File: src/rtl/mdu_issue_ctrl.sv
// Issue/retire controller in front of the RV32M multiply/divide unit.
// Accepts one M-extension request at a time, resolves divide-by-zero and
// signed-overflow divides locally, otherwise holds operands on the MDU for
// the mode's fixed latency and captures the answer. Results leave through a
// valid/ready handshake; busy stalls the pipeline while not idle.
//
// Ports:
//   clk, rst            clock, synchronous active-high reset
//   flush               abort any in-flight or pending operation
//   req_*               request handshake, mode, operands, destination tag
//   mdu_num1/2, mdu_mode  operands and mode driven to the MDU
//   mdu_ans, mdu_error  MDU result and error code (bit 1 = unsupported)
//   res_*               result handshake, data, tag, illegal flag
//   busy                stall to the pipeline
module mdu_issue_ctrl #(
  parameter int unsigned MUL_LAT = 2,
  parameter int unsigned DIV_LAT = 34
) (
  input  logic        clk,
  input  logic        rst,
  input  logic        flush,
  input  logic        req_valid,
  output logic        req_ready,
  input  logic [7:0]  req_mode,
  input  logic [31:0] req_num1,
  input  logic [31:0] req_num2,
  input  logic [4:0]  req_rd,
  output logic [31:0] mdu_num1,
  output logic [31:0] mdu_num2,
  output logic [7:0]  mdu_mode,
  input  logic [31:0] mdu_ans,
  input  logic [1:0]  mdu_error,
  output logic        res_valid,
  input  logic        res_ready,
  output logic [31:0] res_data,
  output logic [4:0]  res_rd,
  output logic        res_illegal,
  output logic        busy
);

  localparam int unsigned DW = 32;
  localparam int unsigned MW = 8;
  localparam int unsigned RW = 5;
  localparam int unsigned CW = $clog2(DIV_LAT + 1);

  localparam logic [CW-1:0] MUL_LAST = CW'(MUL_LAT - 1);
  localparam logic [CW-1:0] DIV_LAST = CW'(DIV_LAT - 1);

  localparam logic [MW-1:0] MODE_DIV  = 8'h44;
  localparam logic [MW-1:0] MODE_DIVU = 8'h45;
  localparam logic [MW-1:0] MODE_REM  = 8'h46;
  localparam logic [MW-1:0] MODE_REMU = 8'h47;

  localparam logic [DW-1:0] INT_MIN = 32'h8000_0000;
  localparam logic [DW-1:0] ALL_ONE = 32'hFFFF_FFFF;

  typedef enum logic [1:0] {
    S_IDLE = 2'd0,
    S_EXEC = 2'd1,
    S_RESP = 2'd2
  } state_t;

  state_t        state_q, state_d;
  logic [CW-1:0] cnt_q, cnt_d;

  logic          res_valid_d;
  logic [DW-1:0] res_data_d;
  logic [RW-1:0] res_rd_d;
  logic          res_illegal_d;
  logic [DW-1:0] mdu_num1_d;
  logic [DW-1:0] mdu_num2_d;
  logic [MW-1:0] mdu_mode_d;

  logic accept;
  logic mode_legal;
  logic div_zero;
  logic rem_zero;
  logic ovf;
  logic exec_last;

  // Only the unsupported-mode bit of the MDU error code is meaningful here.
  logic unused_err;
  assign unused_err = mdu_error[0];

  assign req_ready = (state_q == S_IDLE) && !flush && !rst;
  assign busy      = (state_q != S_IDLE) && !rst;
  assign accept    = req_valid && req_ready;

  // Request classification for the locally resolved cases.
  assign mode_legal = (req_mode[7:3] == 5'b01000);
  assign div_zero   = ((req_mode == MODE_DIV) || (req_mode == MODE_DIVU)) && (req_num2 == '0);
  assign rem_zero   = ((req_mode == MODE_REM) || (req_mode == MODE_REMU)) && (req_num2 == '0);
  assign ovf        = (req_num1 == INT_MIN) && (req_num2 == ALL_ONE);

  // mdu_mode holds the in-flight mode during EXEC, so bit 2 selects divide latency.
  assign exec_last = mdu_mode[2] ? (cnt_q == DIV_LAST) : (cnt_q == MUL_LAST);

  // Next-state and next-output logic.
  always_comb begin
    state_d       = state_q;
    cnt_d         = cnt_q;
    res_valid_d   = res_valid;
    res_data_d    = res_data;
    res_rd_d      = res_rd;
    res_illegal_d = res_illegal;
    mdu_num1_d    = mdu_num1;
    mdu_num2_d    = mdu_num2;
    mdu_mode_d    = mdu_mode;

    case (state_q)
      S_IDLE: begin
        if (accept) begin
          res_rd_d      = req_rd;
          mdu_num1_d    = req_num1;
          mdu_num2_d    = req_num2;
          res_illegal_d = 1'b0;
          res_valid_d   = 1'b1;
          state_d       = S_RESP;
          if (!mode_legal) begin
            res_data_d    = '0;
            res_illegal_d = 1'b1;
          end else if (div_zero) begin
            res_data_d = ALL_ONE;
          end else if (rem_zero) begin
            res_data_d = req_num1;
          end else if ((req_mode == MODE_DIV) && ovf) begin
            res_data_d = INT_MIN;
          end else if ((req_mode == MODE_REM) && ovf) begin
            res_data_d = '0;
          end else begin
            res_valid_d = 1'b0;
            state_d     = S_EXEC;
            cnt_d       = '0;
            mdu_mode_d  = req_mode;
          end
        end
      end

      S_EXEC: begin
        if (exec_last) begin
          res_data_d    = mdu_ans;
          res_illegal_d = mdu_error[1];
          res_valid_d   = 1'b1;
          mdu_mode_d    = '0;
          cnt_d         = '0;
          state_d       = S_RESP;
        end else begin
          cnt_d = cnt_q + CW'(1);
        end
      end

      S_RESP: begin
        if (res_ready) begin
          res_valid_d = 1'b0;
          state_d     = S_IDLE;
        end
      end

      default: begin
        state_d     = S_IDLE;
        res_valid_d = 1'b0;
        mdu_mode_d  = '0;
        cnt_d       = '0;
      end
    endcase

    // Flush beats result handshake and EXEC completion.
    if (flush) begin
      state_d     = S_IDLE;
      res_valid_d = 1'b0;
      mdu_mode_d  = '0;
      cnt_d       = '0;
    end
  end

  // State and output registers.
  always_ff @(posedge clk) begin
    if (rst) begin
      state_q     <= S_IDLE;
      cnt_q       <= '0;
      res_valid   <= 1'b0;
      res_data    <= '0;
      res_rd      <= '0;
      res_illegal <= 1'b0;
      mdu_num1    <= '0;
      mdu_num2    <= '0;
      mdu_mode    <= '0;
    end else begin
      state_q     <= state_d;
      cnt_q       <= cnt_d;
      res_valid   <= res_valid_d;
      res_data    <= res_data_d;
      res_rd      <= res_rd_d;
      res_illegal <= res_illegal_d;
      mdu_num1    <= mdu_num1_d;
      mdu_num2    <= mdu_num2_d;
      mdu_mode    <= mdu_mode_d;
    end
  end

endmodule

File: config.mk
export PLATFORM = asap7
export DESIGN_NAME = mdu_issue_ctrl
export DESIGN_NICKNAME = d
export VERILOG_FILES = /design/src/rtl/mdu_issue_ctrl.sv
export SDC_FILE = /design/constraint.sdc
export NUM_CORES = 1
export LEC_CHECK = 0
export ABC_AREA = 1
export BUFFER_PORTS_ARGS = -buffer_cell BUFx2_ASAP7_75t_R
export CELL_PAD_IN_SITES_DETAIL_PLACEMENT = 0
export CELL_PAD_IN_SITES_GLOBAL_PLACEMENT = 1
export CORE_MARGIN = 1
export CORE_UTILIZATION = 37
export CORNER = BC
export DETAILED_ROUTE_END_ITERATION = 10
export PLACE_DENSITY = 0.83
export SYNTH_ARGS = -nofsm -noshare
export SYNTH_HDL_FRONTEND = slang
export SYNTH_SLANG_ARGS = --single-unit
File: constraint.sdc
# times in ps, capacitances in fF
create_clock -name clk -period 230 [get_ports clk]
set_input_delay 11.5 -clock clk [delete_from_list [all_inputs] [get_ports clk]]
set_output_delay 11.5 -clock clk [all_outputs]
set_load 2 [all_outputs]
* After elaboration in Yosys (flattened, before gate mapping)
Cells that the tools add are included.
** Word-level totals
- Input port bits :: 116
- Word-level logic and storage cells :: 102
- Flip-flop bits (word level) :: 119
- Output and inout bits :: 113
** Cells by class
- Bitwise gates (word level) :: 1
- Add/sub/neg operators :: 1
- Reduce and logical (&&, ||, !) cells :: 24
- Muxes and demuxes :: 47
- Eq/ne operators :: 20
** Operator list (count)
- 32-bit two-way mux :: 7
- 32-bit equality test (second input constant) :: 2
- 32-bit case mux with 2 select lines :: 1
- 8-bit two-way mux :: 7
- 6-bit two-way mux :: 7
- 8-bit by 7-bit equality test with 1-bit output (second input constant) :: 4
- 32-bit zero test :: 1
- 8-bit case mux with 3 select lines :: 1
- 6-bit case mux with 3 select lines :: 1
- 2-bit two-way mux :: 8
- 2-bit inequality test (second input constant) :: 8
- 1-bit two-way mux :: 12
- 1-bit logical AND :: 9
- 8-bit AND reduction :: 1
- 7-bit AND reduction :: 1
- 6-bit by 1-bit adder with 6-bit output (second input constant) :: 1
- 6-bit by 1-bit equality test with 1-bit output (second input constant) :: 1
- 6-bit equality test (second input constant) :: 1
- 6-bit by 4-bit inequality test with 1-bit output (second input constant) :: 1
- 2-bit case mux with 3 select lines :: 1
- 3-bit AND reduction :: 2
- 5-bit by 4-bit equality test with 1-bit output (second input constant) :: 1
- 4-bit AND reduction :: 1
- 2-bit nonzero test :: 2
- 10 further kinds :: 12

* Longest topological paths before layout
Gate-level depths: netlist of the first run.
- Word-level depth :: 10
- Gate-level depth with buffers :: 13
- Gate-level depth less buffers :: 12

* Worst setup path after synthesis of the first run
OpenSTA, ideal clock, no wires.
- Path kind :: register -> register
- Start :: register res_valid (netlist name)
- End :: register res_data[10]
- Clock period less this slack :: 233.8 ps
- Buffers on the path :: 1
- Required time :: 214.7 ps
- Library setup time :: 15.3 ps
- Data arrival time :: 218.5 ps
- Stages on the path, launching flop included :: 11
- Setup slack :: -3.8 ps
- Cells stage by stage :: DFFHQNx1 -> INVx3 -> NOR2x2 -> INVx3 -> AO21x2 -> INVx2 -> AO21x1 -> AOI21x1 -> BUFx6f -> NOR2x1 -> NOR2x1
** RTL lines
- to (signal assigned) :: line 192 : res_data <= res_data_d;
- to (decl) :: line 35 : output logic [31:0] res_data,

* Worst setup path in the final report of the first run
- Start :: register state_q[0]
- End :: register mdu_num1[11]
** Between the ends
- Word-level cells in the longest chain between the ends :: 5
** RTL lines
- from (decl) :: line 63 : state_t state_q, state_d;
- from (signal assigned) :: line 189 : state_q <= state_d;
- 2-bit zero test (*) :: line 85, 110
- 1-bit logical AND (2 in a row) :: line 85 : assign req_ready = (state_q == S_IDLE) && !flush && !rst;
- 1-bit logical AND :: line 87 : assign accept = req_valid && req_ready;
- 2-bit AND reduction (no line) (*)
- to (signal assigned) :: line 195 : mdu_num1 <= mdu_num1_d;
- to (decl) :: line 28 : output logic [31:0] mdu_num1,
Every way passes the cells marked *; elsewhere a longest branch is shown, timed or not.
A chain may end at the register's enable or synchronous reset.

==> metrics.txt, run 1 <==
core box area 290 sq um; Clock transition at path regs 13 ps; full die area 366 sq um; ANT nets after route 0; chip height 19.1 microns; power per cell area 15100 nW/um^2; clock skew 3.36 ps; total routed wirelength 3100 microns; synth top area cells DFFHQNx1, NOR2x1, OA21x2; total number of vias 10035; final non-filler cell area 156 sq um; # H-tree levels 4; clk root buf BUFx4; MaxCap Viol Count 0; first drt pass iteration count 3; Async SR Flop Fraction 0%; Main synth FF type DFFHQNx1; area grow syn2layout 43.4%; Synth cell types 29; Initial Util 37.4%; DP HPWL 2120 microns; row count 63; Layout Nets 1611; Setup WS post-layout -24.8 ps; Synth top cells by count NOR2x1, INVx1, OA21x2, NAND2x1, DFFHQNx1; chip width 19.1 microns; outcome finished, violations left; yosys warns 1; Buffers on Ports 227; Gate Count Post-Synth 968; pin count of the biggest net entering global routing 75; wire per inst 1.89 microns; Placed Area 128 sq um; residual DRC count 0; post-synth top area cell DFFHQNx1; syn nets 1084; share of cells above drive strength 1 51.9%; post-synth design cell area 109 sq um; Tightest Hold Check Type primary input to flip-flop; Fin. Hold Viols 0; DR vias/cell 6.14; Avg Cell Area, Syn 0.112 sq um; CP Data Required Time 285 ps; worst-path maximum fanout 70; post-synthesis sequential area ratio 31.7%; Slew Limit Headroom 37.8%; FF-to-FF path depth 6; achievable clock frequency 3.93 GHz; GRT Util Overall 10.3%; slew at the pin with the worst max-slew slack 199 ps; Ant. Diodes 0; latest clock arrival within the worst-skew pair 62 ps; leakage 101 nW; CTS Buf Count 17; DRT iter0 DRCs 119; Tmin final 255 ps; dpl ws 3.73 ps; vias in the first global route 9713; global-route wire length before repair 4780 microns; Max Slew Vio Count 0; global placement routability congestion 0.552; CTS max path bufs 2; clk sinks 118; hold-critical path depth 7; Tcrit/Tclk final 111%; post-synthesis register bit count 118; type of the worst setup path flip-flop to flip-flop; # fillers 1533; Pwr Total 2.35 mW; final setup fails 48; Peak VDD IR 5.26 mV; I/O pin count 229; count leader, synth NOR2x1; Worst setup EP type flip-flop; startpoint types flip-flop; RSZ-0062 raised after global routing true; post-synth top area share 31.7%; WP data arrival 310 ps; CTS tree done; post-CTS setup buffers 0; failing checks negative setup slack; total congestion overflow 0
-- through the flow --
stage          utilization [%]  hold WS, ps  setup TNS [ps]  std cells
4_1_cts                   52.7        -22.6               0       1599
5_1_grt                   53.6        0.159           -1.81       1634
2_1_floorplan                -         16.3           -13.5        968
6_report                  53.6         1.55            -812       1634
3_5_place_dp              43.9         28.7               0       1298
3_3_place_gp              43.9         28.7               0       1298
-- power by group --
part / leakage, nW / total (mW) / internal (mW) / switching, mW
registers: 19.4 / 0.833 / 0.823 / 0.0104
logic: 75.7 / 0.498 / 0.254 / 0.244
clock network: 5.39 / 1.02 / 0.597 / 0.422
total: 101 / 2.35 / 1.67 / 0.676
-- worst paths after layout --
| path | start | to | slack [ps] |
|---|---|---|---|
| setup reg to reg | state_q[0] | mdu_num1[11] | -25 |
| hold / removal | mdu_ans[3] | res_data[3] | 2 |
| setup / recovery | state_q[0] | mdu_num1[11] | -25 |
| hold reg to reg | mdu_mode[5] | mdu_mode[5] | 40 |
-- repair_timing --
| action | in CTS | in global routing |
|---|---|---|
| hold buffers | 269 | 35 |
| endpoints found under the setup margin | 0 | 78 |
| gates resized for setup | 0 | 2 |
| hold endpoints to repair | 114 | 21 |
-- per-layer routing --
| metal | routed length (microns) | global-route usage, % | part of all wire, % |
|---|---|---|---|
| M4 | 333 | 3.50 | 11 |
| M6 | 0 | 0 | 0 |
| M7 | 0 | 0 | 0 |
| M5 | 105 | 2.67 | 3.4 |
| M3 | 1470 | 20.8 | 48 |
| M2 | 1180 | 23.0 | 38 |
-- cell type report --
| type | count | area, sq um | area share (%) |
|---|---|---|---|
| clock buffers | 20 | 4.48 | 2.88 |
| clock inverters | 12 | 1.49 | 0.955 |
| multi-input cells | 615 | 61.6 | 39.6 |
| well taps | 126 | 3.67 | 2.36 |
| repair buffers | 564 | 42.0 | 27.0 |
| flip-flops and latches | 118 | 34.4 | 22.1 |
| inverters | 179 | 7.98 | 5.12 |
-- cell families after synthesis --
| kind of cell | synth area share [%] |
|---|---|
| AND/OR/NAND/NOR | 30.5 |
| AO/OA/AOI/OAI | 25.8 |
| XOR/XNOR | 0.443 |
| flip-flops | 31.7 |
| buffers and inverters | 11.6 |
-- critical path, stage by stage, from the launching register on --
cell      delay, ps
DFFHQNx2         51
AND2x4           22
AND3x2           25
BUFx6f           19
OA21x2           37
OA21x2           16
BUFx2            13
-- sequential cells by signal (all words and copies together), names as in the netlist --
signal / flops
cnt_q: 6
mdu_mode: 8
mdu_num1: 32
mdu_num2: 32
res_data: 32
res_illegal: 1
res_rd: 5
res_valid: 1
state_q: 1
-- layout by cell type (no fill, tap or decap) --
cell            n
BUFx2         531
NOR2x1        178
INVx1         172
OA21x2        141
NAND2x1       120
DFFHQNx1      116
OAI21x1        49
AOI22x1        31
AND2x2         26
BUFx3          26
AOI21x1        21
BUFx10         16
AND3x1         12
AND4x1          8
BUFx6f          7
NAND3x1         6
NOR3x1          6
INVx6           5
INVx5           5
INVx3           4
INVx2           4
XOR2x2          3
AOI211x1        3
AO21x2          2
AO21x1          2
BUFx24          2
DFFHQNx2        2
AND2x4          1
NAND2x2         1
NOR3x2          1
NOR2x2          1
AND3x2          1
OR3x1           1
OR4x1           1
BUFx4           1
BUFx12          1
CKINVDCx5p33    1
No activity file was read; power rests on OpenSTA's default activity.
==> inputs of run 2 (changes only) <==
Settings changed: PLACE_DENSITY 0.83 to unset, PLACE_DENSITY_LB_ADDON set to 0.1.
==> run 2 against run 1 <==
The run now ends clean. Core utilization increased by 0.98 points. Sequential cell count unchanged. Count of clock-buffer cells in the layout increased by 3. Total power increased by 2.7%. Routed wire length increased by 1.5%. Via count about the same. Critical path depth increased by 6. Critical path type unchanged. Largest power group unchanged.
==> metrics.txt, run 2 (synthesized netlist as in run 1, its figures left out) <==
Tcrit/Tclk final 96.4%; residual DRC count 0; total routed wirelength 3140 microns; I/O pin count 229; total number of vias 10042; total congestion overflow 0; chip height 19.1 microns; Slew Limit Headroom 58.6%; DR vias/cell 6.06; Initial Util 37.4%; core box area 290 sq um; dpl ws 8.57 ps; WP data arrival 280 ps; global placement routability congestion 0.553; Buffers on Ports 227; Reg area 34.4 sq um; power per cell area 15200 nW/um^2; Multi-input gate area 61.6 sq um; Layout Nets 1635; achievable clock frequency 4.51 GHz; CP Data Required Time 288 ps; # H-tree levels 4; fin util 54.6%; outcome finished clean; leakage 103 nW; Fin. Hold Viols 0; Clock transition at path regs 14 ps; startpoint types flip-flop; pin count of the biggest net entering global routing 71; final non-filler cell area 159 sq um; final std cells w/o fill 1658; most frequent cells in the layout BUFx2, NOR2x1, INVx1; Worst setup EP type flip-flop; CTS tree done; clock skew 4.91 ps; Pwr Total 2.41 mW; ANT nets after route 0; wire per inst 1.89 microns; DRT iter0 DRCs 108; row count 63; clk root buf BUFx4; latest clock arrival within the worst-skew pair 62 ps; commonest non-fill, non-tap cell in the layout BUFx2; RSZ-0062 raised after global routing false; Tmin final 222 ps; Ant. Diodes 0; setup TNS 0 ps; Tightest Hold Check Type primary input to flip-flop; # fillers 1746; Top Registers mdu_num1 (32), mdu_num2 (32), res_data (32); global-route wire length before repair 4800 microns; M2 WL 1320 microns; DP HPWL 2210 microns; GRT Util Overall 10.4%; MaxCap Viol Count 0; Placed Area 129 sq um; CTS max path bufs 2; final setup fails 0; worst-path maximum fanout 9; share of cells above drive strength 1 52.5%; slew at the pin with the worst max-slew slack 133 ps; Max Slew Vio Count 0; type of the worst setup path flip-flop to flip-flop; total M4 wirelength after detailed routing 262 microns; CTS Buf Count 17; chip width 19.1 microns; first drt pass iteration count 4; Setup WS post-layout 8.19 ps; Cells after DPL 1315; routed wl M3 1440 microns; vias in the first global route 9617; Peak VDD IR 6.54 mV; hold slack 2.03 ps; full die area 366 sq um; area grow syn2layout 46.0%; clk sinks 118
## run 2: changes by cell type in the layout (fill, tap and decap cells not counted)
| cell | before | now |
|---|---|---|
| BUFx3 | 26 | 37 |
| BUFx6f | 7 | 15 |
| BUFx2 | 531 | 536 |
| INVx6 | 5 | 1 |
| INVx3 | 4 | 6 |
| BUFx12 | 1 | 2 |
| BUFx24 | 2 | 3 |
| BUFx4f | 0 | 1 |
| DFFHQNx1 | 116 | 117 |
| DFFHQNx2 | 2 | 1 |
| INVx5 | 5 | 4 |
## run 2: final timing paths
| kind | from | end | slack [ps] | depth (start not counted) |
|---|---|---|---|---|
| setup / recovery | res_valid | res_data[28] | 8 | 12 |
| hold / removal | req_num1[7] | res_data[7] | 2 | 6 |
| setup reg to reg | res_valid | res_data[28] | 8 | 12 |
| hold reg to reg | mdu_mode[7] | mdu_mode[7] | 40 | 1 |
## run 2: cell type report
class / instances / share of cell area, %
well taps: 126 / 2.32
clock inverters: 9 / 0.671
flip-flops and latches: 118 / 21.7
multi-input cells: 615 / 38.9
inverters: 179 / 5.03
clock buffers: 23 / 3.32
repair buffers: 588 / 28.1
## run 2: power breakdown
part / internal [mW] / leakage (nW) / switching, mW
sequential: 0.823 / 19.3 / 0.0102
clock: 0.680 / 5.79 / 0.397
combinational: 0.259 / 78.3 / 0.244
## run 2: routing by layer
metal	vias to the layer above	track usage [%]	part of all wire, %
M1	4109	-	-
M6	0	0	0
M7	-	0	0
M4	128	3.67	8.3
M5	0	2.82	3.6
M2	5302	24.0	42
M3	503	20.3	46
## run 2: critical path, stage by stage (launching register included)
cell	delay (ps)
DFFHQNx2	51
INVx3	13
NOR2x2	15
INVx3	7
AO21x2	18
INVx3	6
AO21x2	22
INVx2	10
OAI21x1	16
BUFx3	19
BUFx6f	16
OAI21x1	12
NOR2x1	8
## run 2: repair_timing
action	in CTS	in global routing
endpoints found under the hold margin	106	26
resized for setup	0	1
setup buffers	0	2
setup endpoints to repair	0	44
hold buffers	271	38
==> inputs of run 3 (changes only) <==
--- a/constraint.sdc
+++ b/constraint.sdc
@@ -4,2 +4,2 @@
 set_output_delay 11.5 -clock clk [all_outputs]
-set_load 2 [all_outputs]
+set_load 0.5 [all_outputs]
==> run 3 against run 2 <==
Clock power about the same. Core utilization decreased by 1.1 points. Via count decreased by 0.58%. Routed wire length decreased by 2.2%. Register-to-register slack got worse by 4 ps. Global-route usage decreased by 0.21 points. Maximum frequency decreased by 1.9%. Clock skew decreased by 0.29 ps. Sequential cell count unchanged. Sequential share of layout area increased by 0.44 points. Sequential power about the same. Critical path depth decreased by 6. Critical path type unchanged.
==> metrics.txt, run 3 (synthesized netlist as in run 1, its figures left out) <==
worst r2r src state_q[0]; wire per inst 1.89 microns; setup TNS 0 ps; power per cell area 15400 nW/um^2; WP data arrival 281 ps; Clk network pwr share 45.6%; full die area 366 sq um; residual DRC count 0; CTS Buf Count 17; Fin. Hold Viols 0; RSZ-0062 raised after global routing false; FF-to-FF path depth 6; Buffers on Ports 227; # H-tree levels 4; leakage 101 nW; CTS tree done; total number of vias 9984; CP Data Required Time 285 ps; Pint 1.81 mW; Initial Util 37.4%; Ant. Diodes 0; final std cells w/o fill 1625; Seq pwr share 34.8%; outcome finished clean; startpoint types flip-flop; core box area 290 sq um; pin count of the biggest net entering global routing 71; clock skew 4.62 ps; final setup fails 0; MaxCap Viol Count 0; ANT nets after route 0; CTS max path bufs 2; Slowest-stage cell, CP DFFHQNx2; latest clock arrival within the worst-skew pair 63 ps; Tightest Hold Check Type primary input to flip-flop; switching power 0.580 mW; CP delay by family, top buffers and inverters; Peak VDD IR 4.78 mV; Tmin final 226 ps; first drt pass iteration count 4; Layout Nets 1603; clk sinks 118; chip width 19.1 microns; vias in the first global route 9512; DRT iter0 DRCs 107; # fillers 1778; dpl ws 5.26 ps; chip height 19.1 microns; I/O pin count 229; type of the worst setup path flip-flop to flip-flop; switching share of total power 24.2%; GRT Util Overall 10.2%; Reg area 34.4 sq um; share of cells above drive strength 1 51.6%; slew at the pin with the worst max-slew slack 181 ps; HP Start req_num1[3]; area grow syn2layout 43.2%; Top Registers mdu_num1 (32), mdu_num2 (32), res_data (32); clk root buf BUFx4; global-route wire length before repair 4720 microns; CP max stage delay 51 ps; WP buf/inv 3; total routed wirelength 3070 microns; Clock transition at path regs 11 ps; Setup WS post-layout 3.95 ps; worst-path maximum fanout 47; DR vias/cell 6.14; total congestion overflow 0; critical path cell sequence AND2x4, AND3x2, INVx2, BUFx3, OA21x2, BUFx2; Slew Limit Headroom 43.6%; Max Slew Vio Count 0; Cells after DPL 1291; DP HPWL 2150 microns; hold path endpoint res_data[3]; achievable clock frequency 4.42 GHz; row count 63; most frequent cells in the layout BUFx2, NOR2x1, INVx1; Multi-input gate area 61.6 sq um; Pwr Total 2.39 mW; r2r setup slk 4 ps; combinational power share 19.6%; r2r endpoint mdu_num1[28]; global placement routability congestion 0.562; Worst setup EP type flip-flop; Tcrit/Tclk final 98.3%; hold-critical path depth 6; commonest non-fill, non-tap cell in the layout BUFx2
[run 3: cell count changes in the layout (fill, tap and decap cells not counted), moves of 2 or more]
cell	delta
BUFx6f	-6
BUFx3	-19
INVx3	-2
INVx5	-4
BUFx12	+2
BUFx2	-5
[run 3: layout make-up]
cell class / instances / area share [%]
clock inverter: 2 / 0.0938
multi-input combinational: 615 / 39.6
inverter: 179 / 5.12
timing repair buffer: 556 / 26.7
clock buffer: 29 / 3.90
sequential: 118 / 22.2
tap: 126 / 2.36
[run 3: metrics by stage]
step | utilization, % | area, sq um | hold WS, ps
floorplan | - | 109 | 16.2
global placement | 43.8 | 127 | 28.6
detailed placement | 43.8 | 127 | 28.7
CTS | 52.6 | 153 | -22.8
global route | 53.6 | 155 | 0.165
finish | 53.6 | 155 | 1.89
[run 3: layer usage]
metal / wire [microns] / global-route usage [%] / vias up
M7: 0 / 0 / -
M6: 0 / 0 / 0
M5: 142 / 3.46 / 0
M4: 259 / 3.31 / 142
M3: 1390 / 19.5 / 511
M2: 1280 / 23.5 / 5287
M1: - / - / 4044
[run 3: tightest hold or removal path: stages]
cell and delay, ps:
BUFx2 10, BUFx2 17, NAND2x1 11, AOI22x1 7, OAI21x1 9, NOR2x1 7
[run 3: how the worst max path moves through the flow]
stage	start	endpoint	slack, ps	depth (start not counted)
6_report	state_q[0]	mdu_num1[28]	4	6
5_1_grt	res_valid	res_data[25]	0.8	10
4_1_cts	res_valid	res_data[25]	5	9
3_5_place_dp	req_num2[29]	res_data[10]	5	13
3_3_place_gp	req_num2[29]	res_data[10]	6	13
2_1_floorplan	res_valid	res_data[10]	1	10
[run 3: power groups by stage]
| stage | sequential, mW | combinational, mW | clock [mW] |
|---|---|---|---|
| floorplan | 0.856 | 0.226 | 0 |
| CTS | 0.834 | 0.456 | 1.10 |
| global route | 0.835 | 0.493 | 1.13 |
| global placement | 0.857 | 0.359 | 0 |
| detailed placement | 0.857 | 0.359 | 0 |
| finish | 0.834 | 0.469 | 1.09 |
[run 3: repair_timing]
action / 4_1_cts / 5_1_grt
endpoints found under the setup margin: 0 / 58
gates resized for setup: 0 / 3
setup buffers: 0 / 2
hold buffers: 265 / 36
endpoints found under the hold margin: 106 / 22
